`src/rtl/counter_pkg.sv`:
```
// Shared constants and types for the up/down counter family.
package counter_pkg;

    localparam int unsigned MODE_WRAP = 0;
    localparam int unsigned MODE_SAT  = 1;

    // What the counter does on a given edge, after priority resolution.
    typedef enum logic [1:0] {
        ActHold,
        ActLoad,
        ActInc,
        ActDec
    } act_e;

endpackage

```
`src/rtl/counter_updown_param_if.sv`:
```
// Control/status bundle between a counter user (master) and the counter (slave).
interface counter_updown_param_if #(
    parameter int unsigned WIDTH = 4
);

    logic             en;
    logic             isUP;
    logic             load;
    logic [WIDTH-1:0] load_val;
    logic [WIDTH-1:0] max_val;
    logic [WIDTH-1:0] q;
    logic             tc_max;
    logic             tc_zero;
    logic             evt;

    modport master (
        output en,
        output isUP,
        output load,
        output load_val,
        output max_val,
        input  q,
        input  tc_max,
        input  tc_zero,
        input  evt
    );

    modport slave (
        input  en,
        input  isUP,
        input  load,
        input  load_val,
        input  max_val,
        output q,
        output tc_max,
        output tc_zero,
        output evt
    );

endinterface

```
`src/rtl/counter_prescaler.sv`:
```
// Enable divider: tick is high on every PRESCALE-th enabled cycle.
module counter_prescaler #(
    parameter int unsigned PRESCALE = 4
) (
    input  logic clk,
    input  logic reset,
    input  logic en,
    input  logic clr,
    output logic tick
);

    localparam int unsigned CntW = (PRESCALE > 1) ? $clog2(PRESCALE) : 1;
    localparam logic [CntW-1:0] Last = CntW'(PRESCALE - 1);

    logic [CntW-1:0] cnt_q, cnt_d;

    assign tick = en && (cnt_q == Last);

    always_comb begin
        cnt_d = cnt_q;
        if (clr) begin
            cnt_d = '0;
        end else if (en) begin
            cnt_d = tick ? '0 : cnt_q + CntW'(1);
        end
    end

    always_ff @(posedge clk) begin
        if (reset) begin
            cnt_q <= '0;
        end else begin
            cnt_q <= cnt_d;
        end
    end

endmodule

```
`src/rtl/counter_updown_param.sv`:
```
// Parametrised up/down counter with load, terminal value and wrap/saturate modes.
// Optional enable prescaler built only when COUNTER_PRESCALE_EN is defined.
module counter_updown_param
    import counter_pkg::*;
#(
    parameter int unsigned WIDTH    = 4,
    parameter int unsigned SATURATE = 0,
    parameter int unsigned PRESCALE = 4
) (
    input logic                   clk,
    input logic                   reset,
    counter_updown_param_if.slave bus
);

    if (WIDTH < 2) begin : g_bad_width
        $error("counter_updown_param: WIDTH must be >= 2");
    end
    if (SATURATE > MODE_SAT) begin : g_bad_mode
        $error("counter_updown_param: SATURATE must be 0 or 1");
    end
    if (PRESCALE < 1) begin : g_bad_prescale
        $error("counter_updown_param: PRESCALE must be >= 1");
    end

    localparam bit Sat = (SATURATE == MODE_SAT);

    logic [WIDTH-1:0] q_q, q_d;
    logic             evt_q, evt_d;
    logic             step;
    act_e             act;

`ifdef COUNTER_PRESCALE_EN
    counter_prescaler #(
        .PRESCALE(PRESCALE)
    ) u_prescaler (
        .clk  (clk),
        .reset(reset),
        .en   (bus.en),
        .clr  (bus.load),
        .tick (step)
    );
`else
    assign step = bus.en;
`endif

    always_comb begin
        act = ActHold;
        if (bus.load) begin
            act = ActLoad;
        end else if (step) begin
            act = bus.isUP ? ActInc : ActDec;
        end
    end

    always_comb begin
        q_d   = q_q;
        evt_d = 1'b0;
        unique case (act)
            ActHold: ;
            ActLoad: begin
                q_d = (bus.load_val > bus.max_val) ? bus.max_val : bus.load_val;
            end
            ActInc: begin
                // Also covers q above a freshly lowered max_val.
                if (q_q < bus.max_val) begin
                    q_d = q_q + WIDTH'(1);
                end else begin
                    q_d   = Sat ? bus.max_val : '0;
                    evt_d = 1'b1;
                end
            end
            ActDec: begin
                if (q_q == '0) begin
                    q_d   = Sat ? '0 : bus.max_val;
                    evt_d = 1'b1;
                end else if (q_q > bus.max_val) begin
                    q_d = bus.max_val;
                end else begin
                    q_d = q_q - WIDTH'(1);
                end
            end
        endcase
    end

    always_ff @(posedge clk) begin
        if (reset) begin
            q_q   <= '0;
            evt_q <= 1'b0;
        end else begin
            q_q   <= q_d;
            evt_q <= evt_d;
        end
    end

    assign bus.q       = q_q;
    assign bus.evt     = evt_q;
    assign bus.tc_max  = (q_q == bus.max_val);
    assign bus.tc_zero = (q_q == '0);

endmodule

```
`src/flat_wrapper.sv`:
```
// flat-port wrapper written by rule: the top's interface ports become plain ports
module counter_updown_param_flat import counter_pkg::*;
#(
    parameter int unsigned WIDTH    = 4,
    parameter int unsigned SATURATE = 0,
    parameter int unsigned PRESCALE = 4
)
  (clk, reset, bus_en, bus_isUP, bus_load, bus_load_val, bus_max_val, bus_q, bus_tc_max, bus_tc_zero, bus_evt);
  counter_updown_param_if #(.WIDTH(WIDTH)) bus_i ();
  input logic clk;
  input logic reset;
  input wire logic [$bits(bus_i.en)-1:0] bus_en;
  input wire logic [$bits(bus_i.isUP)-1:0] bus_isUP;
  input wire logic [$bits(bus_i.load)-1:0] bus_load;
  input wire logic [$bits(bus_i.load_val)-1:0] bus_load_val;
  input wire logic [$bits(bus_i.max_val)-1:0] bus_max_val;
  output wire logic [$bits(bus_i.q)-1:0] bus_q;
  output wire logic [$bits(bus_i.tc_max)-1:0] bus_tc_max;
  output wire logic [$bits(bus_i.tc_zero)-1:0] bus_tc_zero;
  output wire logic [$bits(bus_i.evt)-1:0] bus_evt;
  assign bus_i.en = bus_en;
  assign bus_i.isUP = bus_isUP;
  assign bus_i.load = bus_load;
  assign bus_i.load_val = bus_load_val;
  assign bus_i.max_val = bus_max_val;
  assign bus_q = bus_i.q;
  assign bus_tc_max = bus_i.tc_max;
  assign bus_tc_zero = bus_i.tc_zero;
  assign bus_evt = bus_i.evt;
  counter_updown_param #(.WIDTH(WIDTH), .SATURATE(SATURATE), .PRESCALE(PRESCALE)) u_core (.clk(clk), .reset(reset), .bus(bus_i));
endmodule
```
`config.mk`:
```
export PLATFORM = asap7
export DESIGN_NAME = counter_updown_param_flat
export DESIGN_NICKNAME = d
export VERILOG_FILES = /design/src/rtl/counter_pkg.sv /design/src/rtl/counter_updown_param_if.sv /design/src/rtl/counter_prescaler.sv /design/src/rtl/counter_updown_param.sv /design/src/flat_wrapper.sv
export SDC_FILE = /design/constraint.sdc
export NUM_CORES = 1
export LEC_CHECK = 0
export BUFFER_PORTS_ARGS = -buffer_cell BUFx4_ASAP7_75t_R
export CAP_MARGIN = 20
export CORE_ASPECT_RATIO = 0.7
export CORE_UTILIZATION = 40
export CORNER = TC
export DETAILED_ROUTE_END_ITERATION = 8
export GPL_ROUTABILITY_DRIVEN = 0
export SLEW_MARGIN = 20
export SYNTH_ARGS = -nofsm -noshare
export SYNTH_HDL_FRONTEND = slang
export SYNTH_SLANG_ARGS = --single-unit
```
`constraint.sdc`:
```
# times in ps, capacitances in fF
create_clock -name clk -period 641 [get_ports clk]
set_input_delay 128.2 -clock clk [delete_from_list [all_inputs] [get_ports clk]]
set_output_delay 128.2 -clock clk [all_outputs]
set_load 0.5 [all_outputs]
```
# Word level (Yosys, flattened, before mapping)
# Cells that the tools add are included.
[totals]
regBits = 5
latchBits = 0
ram_bits = 0
rom_bits = 0
in_bits = 13
output_inout_bits = 7
mem_count = 0
[classes]
n_addsub = 2
mul = 0
n_div = 0
order_cmp = 3
eq_ne = 4
shift = 0
muxes = 11
n_bitwise = 0
reduce_logical = 2
[op_table]
columns = ["operator", "n"]
rows = [
  ["4-bit two-way mux", 4],
  ["4-bit case mux with 3 select lines", 1],
  ["4-bit > comparator", 2],
  ["4-bit by 1-bit adder with 4-bit output (second input constant)", 1],
  ["2-bit equality test (second input constant)", 2],
  ["4-bit equality test", 1],
  ["4-bit zero test", 1],
  ["4-bit less-than comparator", 1],
  ["2-bit two-way mux", 2],
  ["4-bit by 1-bit subtractor with 4-bit output (second input constant)", 1],
  ["1-bit two-way mux", 3],
  ["3-bit nonzero test", 1],
  ["2-bit by 1-bit equality test with 1-bit output (second input constant)", 1],
  ["1-bit case mux with 2 select lines", 1],
]

# Longest topological paths before layout
# Gate-level depths: netlist of run 1.
[logic_depth]
ltp_word = 5
depth_mapped = 8
mapped_depth_nobuf = 6

# Worst setup path before layout of run 1
# No wires, ideal clock.
[synth_path]
kind = "input to output"
startpoint = "in bus_max_val[3]"
endpoint = "out bus_tc_max"
arrival_time_ps = 220.1
t_required_ps = 512.8
path_slack_ps = 292.7
cell_stages = 4
n_path_buf = 2
path_cell_list = "BUFx6f -> XOR2x1 -> AND4x1 -> BUFx6f"
[synth_between]
elab_chain_len = 1
[synth_lines]
columns = ["element", "line_no", "rtl"]
rows = [
  ["start: declaration", "flat_wrapper.sv:16", "input wire logic [$bits(bus_i.max_val)-1:0] bus_max_val;"],
  ["4-bit equality test", "counter_updown_param.sv:97", "assign bus.tc_max = (q_q == bus.max_val);"],
  ["end: declaration", "flat_wrapper.sv:18", "output wire logic [$bits(bus_i.tc_max)-1:0] bus_tc_max;"],
]
# Every way passes these cells.

# Worst setup path after layout of run 1
[layout_path]
startpoint = "in bus_max_val[0]"
endpoint = "out bus_tc_max"
# The elaborated chain is that of the path after synthesis.

==> flow_summary.yaml, run 1 <==
worst_setup_path:
  cpMaxStageDelayCell: "AND4x1"
  cp-startpoint: "bus_max_val[0]"
  cp_cell_sequence: "BUFx4, XOR2x2, AND4x1, BUFx4"
  r2r_cells: 6
  critical_path.max_fanout: 6
  endpoint: "bus_tc_max"
  worstPathRequired_ps: 513
  crit_path_start_kind: "input pin"
  cp-end-kind: "output port"
  critical_path_buf_inv_count: 2
  cp.arrival_ps: 279
  worst-path-stages: 4
  critical_path_class: "in -> out"
  reg2reg_slack_ps: 341
  rr_startpoint: "u_core.bus.q[0]"
  cpPeakStageDelay_ps: 53
  critical-path-top-delay-family: "buffers and inverters"
  path_common_cell: "BUFx4"
  r2r_end: "u_core.bus.q[3]"
timing:
  slew_headroom: 0.689
  fin_setup_tns_ps: 0
  period_share: 0.636
  rsz0062_at_grt: "no"
  hold_violations: 0
  hold-worst-slack_ps: 99.7
  clock_skew_ps: 1.56
  max_freq_mhz: 2450
  fin_crit_ps: 408
  drv_slew: 0
  worstMarginPinSlew_ps: 99.6
  setup_viol: 0
routing:
  vias: 950
  drt_pass1_iterations: 4
  routed_wl_um: 235
  drtAntennaViolNets: 0
  drtIter0Drc: 58
  drc: 0
  wire_per_inst_um: 1.55
  vias_per_cell: 6.25
yosys:
  synth_area_per_cell_um2: 0.116
  yosysWarnings: 1
  seq_area_frac_synth: 0.120
  ys_types: 32
  netlist_area_um2: 12.1
  syn-num-nets: 118
  synthCells: 105
  ys_ff_latch: 5
  ys_dominant_reg_cell: "DFFHQNx1"
  synthDominantCellAreaShare: 0.120
  synth-async-reset-ratio: 0
  yosys-top-cells-area: "DFFHQNx1, BUFx6f, AND3x1"
  synth_top_cell_by_area: "DFFHQNx1"
clock_tree:
  cts_buffers: 3
  cts.clk_slew.worst_paths_ps: 13
  htreeDepth: 1
  cts.sinks: 5
  clockRootBuffer: "BUFx2"
  cts_resized: 0
  clock_path_buffers: 2
  cts_setup_buffers: 0
  clk_latency_ps: 36
  cts_tree: "done"
  ctsHoldBuffers: 0
placement:
  io_buffers: 19
  dp.cells: 148
  hpwlAfterDp_um: 194
status:
  status: "completed"
final_layout:
  multi_input_area_um2: 8.92
  final_common_cell: "BUFx4"
  n_antenna_cell: 0
  fillers: 162
  seq_area_um2: 1.46
  syn_to_final_growth_pct: 17.1
  fin_nets: 134
  stdcell_count: 152
  drive_gt1_frac: 0.342
  final_cell_mix: "BUFx4, INVx1, AND3x1, AO21x1, AND4x1"
global_routing:
  grt-ovfl-total: 0
  grt_pass1_wl_um: 397
  grt_max_degree: 12
  grt_pass1_vias: 913
  grt.total_usage: 0.0538
die:
  core-area_um2: 28.2
  die-area_um2: 56.7
  start_util: 0.430
  die_h_um: 6.61
  io_pins: 20
  num_rows: 16
  die_w_um: 8.58
power:
  power_uw: 47.7
  power.static_leakage_uw: 0.0114
  ir_drop_v: 0.000554
  power_density_nw_per_um2: 3360
flow_run:
  maxCapViolCount: 0
min_path:
  hold_class: "reg -> reg"
-- worst min-delay path by stage --
stage,from,end,slack [ps],cells past startpoint
2_1_floorplan,u_core.bus.q[2],u_core.bus.q[2],84,3
3_3_place_gp,u_core.bus.q[2],u_core.bus.q[2],100,2
3_5_place_dp,u_core.bus.q[2],u_core.bus.q[2],100,2
4_1_cts,u_core.bus.q[2],u_core.bus.q[2],100,2
5_1_grt,u_core.bus.q[2],u_core.bus.q[2],104,2
6_report,u_core.bus.q[2],u_core.bus.q[2],100,2
-- stage by stage --
step / setup WS, ps / area, um2 / utilization
final: 233 / 14.2 / 0.503
after detailed placement: 233 / 13.9 / 0.493
after floorplan: 293 / 12.1 / -
after CTS: 233 / 14.2 / 0.503
after global routing: 231 / 14.2 / 0.503
after global placement: 235 / 13.9 / 0.493
-- Yosys cell counts (2+ instances only) --
cell / n
XOR2x2: 2
OAI21x1: 3
AND3x1: 9
INVx1: 15
OA21x2: 3
AND4x1: 6
OR3x1: 5
OA31x2: 2
OA211x2: 4
NOR2x1: 5
NAND2x1: 5
XOR2x1: 3
AO21x1: 9
NOR3x1: 2
BUFx6f: 7
AOI21x1: 4
DFFHQNx1: 5
XNOR2x1: 2
-- routing by layer --
metal  wire (um)  global-route usage  vias up
M7             0                   0        -
M6             0                   0        0
M5             8              0.0184        0
M4            19              0.0212       10
M3           106               0.104       41
M2           100               0.118      509
M1             -                   -      390
-- report_power, final --
part | switching [uW] | total (uW) | internal [uW]
Combinational | 11.1 | 24.3 | 13.1
Sequential | 2.66 | 13.1 | 10.5
Clock | 4.02 | 10.3 | 6.24
-- kinds of logic after synthesis --
| logic type | Yosys count | synth area share |
|---|---|---|
| DFF | 5 | 0.120 |
| buffers and inverters | 23 | 0.144 |
| and+or+nand+nor | 37 | 0.294 |
| adders and majority gates | 1 | 0.0108 |
| xor gates and xnor gates | 8 | 0.112 |
| AOI/OAI and AO/OA | 31 | 0.319 |
-- worst register-to-register path, stage delays in order, from the launching register on --
cell and delay (ps):
DFFHQNx1 87, XOR2x2 51, AND4x1 53, NOR3x1 24, OR4x1 36, AND3x1 19, OR3x1 26
-- sequential cells by signal, indices dropped and copies added (netlist names) --
register / cells
u_core.bus.evt: 1
u_core.bus.q: 4
-- layout make-up --
cell class                 instances  share of cell area
clock buffer                       4              0.0205
inverter                          15              0.0462
multi-input combinational         77               0.628
sequential                         5               0.103
tap                               32              0.0657
timing repair buffer              19               0.137
(Power assumes the default switching activity.)
==> inputs of run 2 (changes only) <==
--- a/config.mk
+++ b/config.mk
@@ -5,6 +5,7 @@
 export SDC_FILE = /design/constraint.sdc
 export NUM_CORES = 1
 export LEC_CHECK = 0
+export ABC_AREA = 1
 export BUFFER_PORTS_ARGS = -buffer_cell BUFx4_ASAP7_75t_R
 export CAP_MARGIN = 20
 export CORE_ASPECT_RATIO = 0.7
==> constraint.sdc (replaced) <==
# times in ps, capacitances in fF
create_clock -name clk -period 370 [get_ports clk]
set_input_delay 74 -clock clk [delete_from_list [all_inputs] [get_ports clk]]
set_output_delay 74 -clock clk [all_outputs]
set_load 0.5 [all_outputs]
==> flow_summary.yaml, run 2 <==
status:
  status: "completed"
worst_setup_path:
  r2r_end: "u_core.bus.q[2]"
  r2r_cells: 8
  rr_startpoint: "u_core.bus.q[1]"
  cp.arrival_ps: 240
  reg2reg_slack_ps: 100
  critical_path.max_fanout: 8
  worstPathRequired_ps: 296
  crit_path_start_kind: "flip-flop"
  critical_path_class: "reg -> out"
  cp-end-kind: "output port"
clock_tree:
  cts.sinks: 5
  cts_buffers: 3
  cts_tree: "done"
  cts.clk_slew.worst_paths_ps: 13
  clk_latency_ps: 36
  cts_setup_buffers: 0
  ctsHoldBuffers: 0
  clock_path_buffers: 2
  clockRootBuffer: "BUFx2"
  htreeDepth: 1
  cts_resized: 0
final_layout:
  syn_to_final_growth_pct: 18.0
  fin_util: 0.511
  drive_gt1_frac: 0.349
  fin_nets: 160
  largest_reg_flops: 4
  final_cell_mix: "NOR2x1, BUFx4, INVx1, NAND2x1, OAI21x1"
  n_antenna_cell: 0
timing:
  setup_viol: 0
  max_freq_mhz: 3180
  clock_skew_ps: 1.66
  setup_ws_ps: 55.6
  hold_violations: 0
  fin_setup_tns_ps: 0
  slew_headroom: 0.672
  rsz0062_at_grt: "no"
  period_share: 0.850
  drv_slew: 0
  worstMarginPinSlew_ps: 105
  fin_crit_ps: 314
min_path:
  min_from: "reset"
  hold_end: "u_core.bus.evt"
  whs_path_depth: 2
  hold_class: "in -> reg"
die:
  die_w_um: 9.03
  start_util: 0.433
  core-area_um2: 32.0
  die_h_um: 6.92
  num_rows: 17
  io_pins: 20
  die-area_um2: 62.5
yosys:
  netlist_area_um2: 13.9
  synthCells: 128
  ys_dominant_reg_cell: "DFFHQNx1"
  ys_types: 22
  yosys-top-cells-area: "OAI21x1, NOR2x1, DFFHQNx1"
  ys_ff_latch: 5
  synth_top_cell_by_area: "OAI21x1"
  synth_area_per_cell_um2: 0.108
  yosysWarnings: 1
  synth-async-reset-ratio: 0
  seq_area_frac_synth: 0.105
  netlist_top_cells_count: "NOR2x1, INVx1, NAND2x1"
  synthDominantCellAreaShare: 0.126
  syn-num-nets: 141
  yosysMostFrequentCell: "NOR2x1"
global_routing:
  grt_pass1_vias: 1004
  grt.total_usage: 0.0537
  grt_max_degree: 9
  grt-ovfl-total: 0
  grt_pass1_wl_um: 426
routing:
  routed_wl_um: 243
  vias_per_cell: 5.72
  drtIter0Drc: 10
  drt_pass1_iterations: 2
  drtAntennaViolNets: 0
  vias: 1029
  wire_per_inst_um: 1.35
  drc: 0
placement:
  io_buffers: 19
  dpl_worst_slack_ps: 90.5
  hpwlAfterDp_um: 216
power:
  power_density_nw_per_um2: 5880
  ir_drop_v: 0.00111
  power.static_leakage_uw: 0.0128
flow_run:
  maxCapViolCount: 0
[run 2: cell types whose count changed after synthesis, moves of 3 or more]
cell	change
OAI21x1	+12
AND3x1	-8
INVx2	+3
NAND2x2	+6
AOI21x1	+8
OA211x2	-4
AND4x1	-6
AO21x1	-4
OR3x1	-5
NOR2x2	+3
NAND2x1	+11
NOR2x1	+14
AND2x2	+6
[run 2: layout make-up]
class                      count  area, um2
clock buffer                   4      0.292
fill                         179       15.6
inverter                      21       1.04
multi-input combinational     97       10.6
sequential                     5       1.46
tap                           34      0.991
timing repair buffer          19       1.94
[run 2: report_power, final]
part / switching (uW) / internal, uW
clock network: 7.17 / 10.8
registers: 4.82 / 18.0
logic: 30.7 / 24.6
total: 42.7 / 53.5
[run 2: cell families after synthesis]
logic type / synth area share
AOI/OAI and AO/OA: 0.295
and+or+nand+nor: 0.387
DFF: 0.105
xor gates and xnor gates: 0.0853
buffers and inverters: 0.127
[run 2: how the worst max path moves through the flow]
stage	slack, ps	startpoint	endpoint
floorplan	129	bus_max_val[3]	u_core.bus.q[2]
global placement	92	bus_max_val[3]	bus_tc_max
detailed placement	91	bus_max_val[3]	bus_tc_max
CTS	55	u_core.bus.q[1]	bus_tc_max
global route	48	u_core.bus.q[1]	bus_tc_max
finish	56	u_core.bus.q[0]	bus_tc_max
[run 2: critical path: stages, from the launching register on]
cell and delay, ps:
DFFHQNx1 93, NAND2x2 25, AND2x4 28, NAND2x2 12, NOR2x2 15, BUFx4 28
[run 2: stage by stage]
stage	std cells	power (uW)	hold slack, ps	instance area, um2
floorplan	128	69.7	71.4	13.9
global placement	176	78.5	99.6	16.1
detailed placement	176	78.8	99.5	16.1
CTS	180	96.7	59.3	16.3
global route	180	100	58.9	16.3
finish	180	96.2	59.2	16.3
[run 2: layer usage]
metal | vias to the layer above | wire (um) | track usage
M1 | 427 | - | -
M2 | 547 | 103 | 0.131
M3 | 40 | 99 | 0.0863
M4 | 15 | 27 | 0.0313
M5 | 0 | 12 | 0.0186
M6 | 0 | 0 | 0
M7 | - | 0 | 0
==> inputs of run 3 (changes only) <==
--- a/config.mk
+++ b/config.mk
@@ -5,7 +5,7 @@
 export SDC_FILE = /design/constraint.sdc
 export NUM_CORES = 1
 export LEC_CHECK = 0
-export ABC_AREA = 1
+export ABC_AREA = 0
 export BUFFER_PORTS_ARGS = -buffer_cell BUFx4_ASAP7_75t_R
 export CAP_MARGIN = 20
 export CORE_ASPECT_RATIO = 0.7
@@ -13,6 +13,7 @@
 export CORNER = TC
 export DETAILED_ROUTE_END_ITERATION = 8
 export GPL_ROUTABILITY_DRIVEN = 0
+export PLACE_DENSITY = 0.65
 export SLEW_MARGIN = 20
 export SYNTH_ARGS = -nofsm -noshare
 export SYNTH_HDL_FRONTEND = slang
==> constraint.sdc (replaced) <==
# times in ps, capacitances in fF
create_clock -name clk -period 270 [get_ports clk]
set_input_delay 54 -clock clk [delete_from_list [all_inputs] [get_ports clk]]
set_output_delay 54 -clock clk [all_outputs]
set_load 0.5 [all_outputs]
==> flow_summary.yaml, run 3 (synthesized netlist as in run 1, its figures left out) <==
status:
  status: "completed"
routing:
  wire_per_inst_um: 1.52
  wl_m3_um: 116
  vias_per_cell: 6.20
  vias: 1011
  wl_m4_um: 24
  drc: 0
  drt_pass1_iterations: 2
  drtAntennaViolNets: 0
  drtIter0Drc: 4
  routed_wl_um: 247
  wl_m2_um: 97
clock_tree:
  clockRootBuffer: "BUFx2"
  cts_tree: "done"
  clk_latency_ps: 36
  htreeDepth: 1
  clock_path_buffers: 2
  cts.sinks: 5
  cts.clk_slew.worst_paths_ps: 13
  cts_buffers: 3
final_layout:
  final_cell_mix: "BUFx4, INVx1, BUFx3, AO21x1, AND3x1"
  syn_to_final_growth_pct: 25.4
  n_antenna_cell: 0
  fin_nets: 145
  drive_gt1_frac: 0.420
  final_common_cell: "BUFx4"
  fillers: 166
  largest_reg_flops: 4
global_routing:
  grt_pass1_wl_um: 408
  grt_pass1_vias: 983
  grt_max_degree: 8
  grt.total_usage: 0.0566
  grt-ovfl-total: 0
worst_setup_path:
  path_common_cell: "OA21x2"
  reg2reg_slack_ps: 4
  critical_path_class: "reg -> reg"
  rr_startpoint: "u_core.bus.q[1]"
  cpMaxStageDelayCell: "DFFHQNx1"
  cpPeakStageDelay_ps: 69
  r2r_cells: 7
  critical_path.max_fanout: 7
  cp-end-kind: "flip-flop"
  crit_path_start_kind: "flip-flop"
  cp.arrival_ps: 289
  cp_cell_sequence: "BUFx3, AO31x2, AO211x2, AND2x4, OA21x2, OA211x2, OA21x2"
  worstPathRequired_ps: 293
  r2r_end: "u_core.bus.q[2]"
die:
  die_h_um: 6.61
  die_w_um: 8.58
  io_pins: 20
  die-area_um2: 56.7
  start_util: 0.430
  num_rows: 16
  core-area_um2: 28.2
timing:
  hold_violations: 0
  worstMarginPinSlew_ps: 56.5
  drv_slew: 0
  slew_headroom: 0.823
  period_share: 0.985
  setup_viol: 0
  fin_setup_tns_ps: 0
  hold-worst-slack_ps: 53.8
  clock_skew_ps: 2.01
  max_freq_mhz: 3760
  rsz0062_at_grt: "yes"
  fin_crit_ps: 266
power:
  seqPwrFrac: 0.232
  p_sw_uw: 43.6
  power.static_leakage_uw: 0.0130
  power_switching_share: 0.361
  power_density_nw_per_um2: 7940
  ir_drop_v: 0.00136
  p_int_uw: 77.2
  p_comb_frac: 0.569
  p_clk_frac: 0.199
min_path:
  min_from: "reset"
  whs_path_depth: 3
  hold_class: "in -> reg"
  hold_end: "u_core.bus.q[2]"
placement:
  hpwlAfterDp_um: 208
  io_buffers: 19
flow_run:
  maxCapViolCount: 0
[run 3: cell types whose count changed in the layout (fill, tap and decap cells not counted), sizes merged, moves of 7 or more]
cell / before / now
AND3: 1 / 9
AOI21: 12 / 4
AND2: 9 / 2
OAI21: 15 / 3
BUF: 23 / 34
NOR2: 22 / 5
NAND2: 22 / 5
[run 3: worst max-delay path: cells and delay by family (launching register included)]
| family | cells | cell delay [ps] |
|---|---|---|
| AOI/OAI and AO/OA | 5 | 128 |
| buffers and inverters | 1 | 27 |
| DFF | 1 | 69 |
| and+or+nand+nor | 1 | 27 |
[run 3: worst max-delay path by stage]
stage,start,to,slack [ps],cells past startpoint
2_1_floorplan,u_core.bus.q[0],u_core.bus.q[0],21,7
6_report,u_core.bus.q[1],u_core.bus.q[2],4,7
3_5_place_dp,bus_max_val[0],u_core.bus.q[3],4,7
5_1_grt,u_core.bus.q[1],bus_tc_zero,-0.09,4
4_1_cts,u_core.bus.q[2],bus_tc_zero,0.9,4
3_3_place_gp,bus_max_val[0],u_core.bus.q[3],6,7
[run 3: final cells by class]
type | count | area, um2 | share of cell area
tap | 32 | 0.933 | 0.0614
inverter | 15 | 0.656 | 0.0431
sequential | 5 | 1.47 | 0.0968
multi-input combinational | 77 | 8.95 | 0.589
timing repair buffer | 30 | 2.90 | 0.191
clock buffer | 4 | 0.292 | 0.0192
[run 3: power groups by stage]
stage | registers, uW | logic (uW) | clock network (uW)
3_3_place_gp | 28.9 | 63.5 | 0
4_1_cts | 27.9 | 67.0 | 24.3
6_report | 28.0 | 68.7 | 24.0
2_1_floorplan | 26.5 | 53.5 | 0
3_5_place_dp | 29.0 | 63.8 | 0
5_1_grt | 28.2 | 71.5 | 25.3
[run 3: repair_timing]
item	in CTS	in global routing
hold buffers	0	0
endpoints found under the setup margin	2	3
gates resized for setup	2	1
pin swaps	0	2
setup buffers	3	2
[run 3: layer usage]
layer	track usage	vias up	share of wire
M5	0.0224	0	0.036
M7	0	-	0
M2	0.121	534	0.39
M3	0.108	50	0.47
M6	0	0	0
M1	-	415	-
M4	0.0247	12	0.097
[run 3: metrics by stage]
stage / power (uW) / cells / util / worst slack, ps / instance area [um2]
floorplan: 80.0 / 105 / - / 20.9 / 12.1
global placement: 92.4 / 154 / 0.511 / 6.05 / 14.4
detailed placement: 92.8 / 154 / 0.511 / 4.48 / 14.4
CTS: 119 / 161 / 0.532 / 0.946 / 15.0
global route: 125 / 163 / 0.539 / -0.0928 / 15.2
finish: 121 / 163 / 0.539 / 4.11 / 15.2
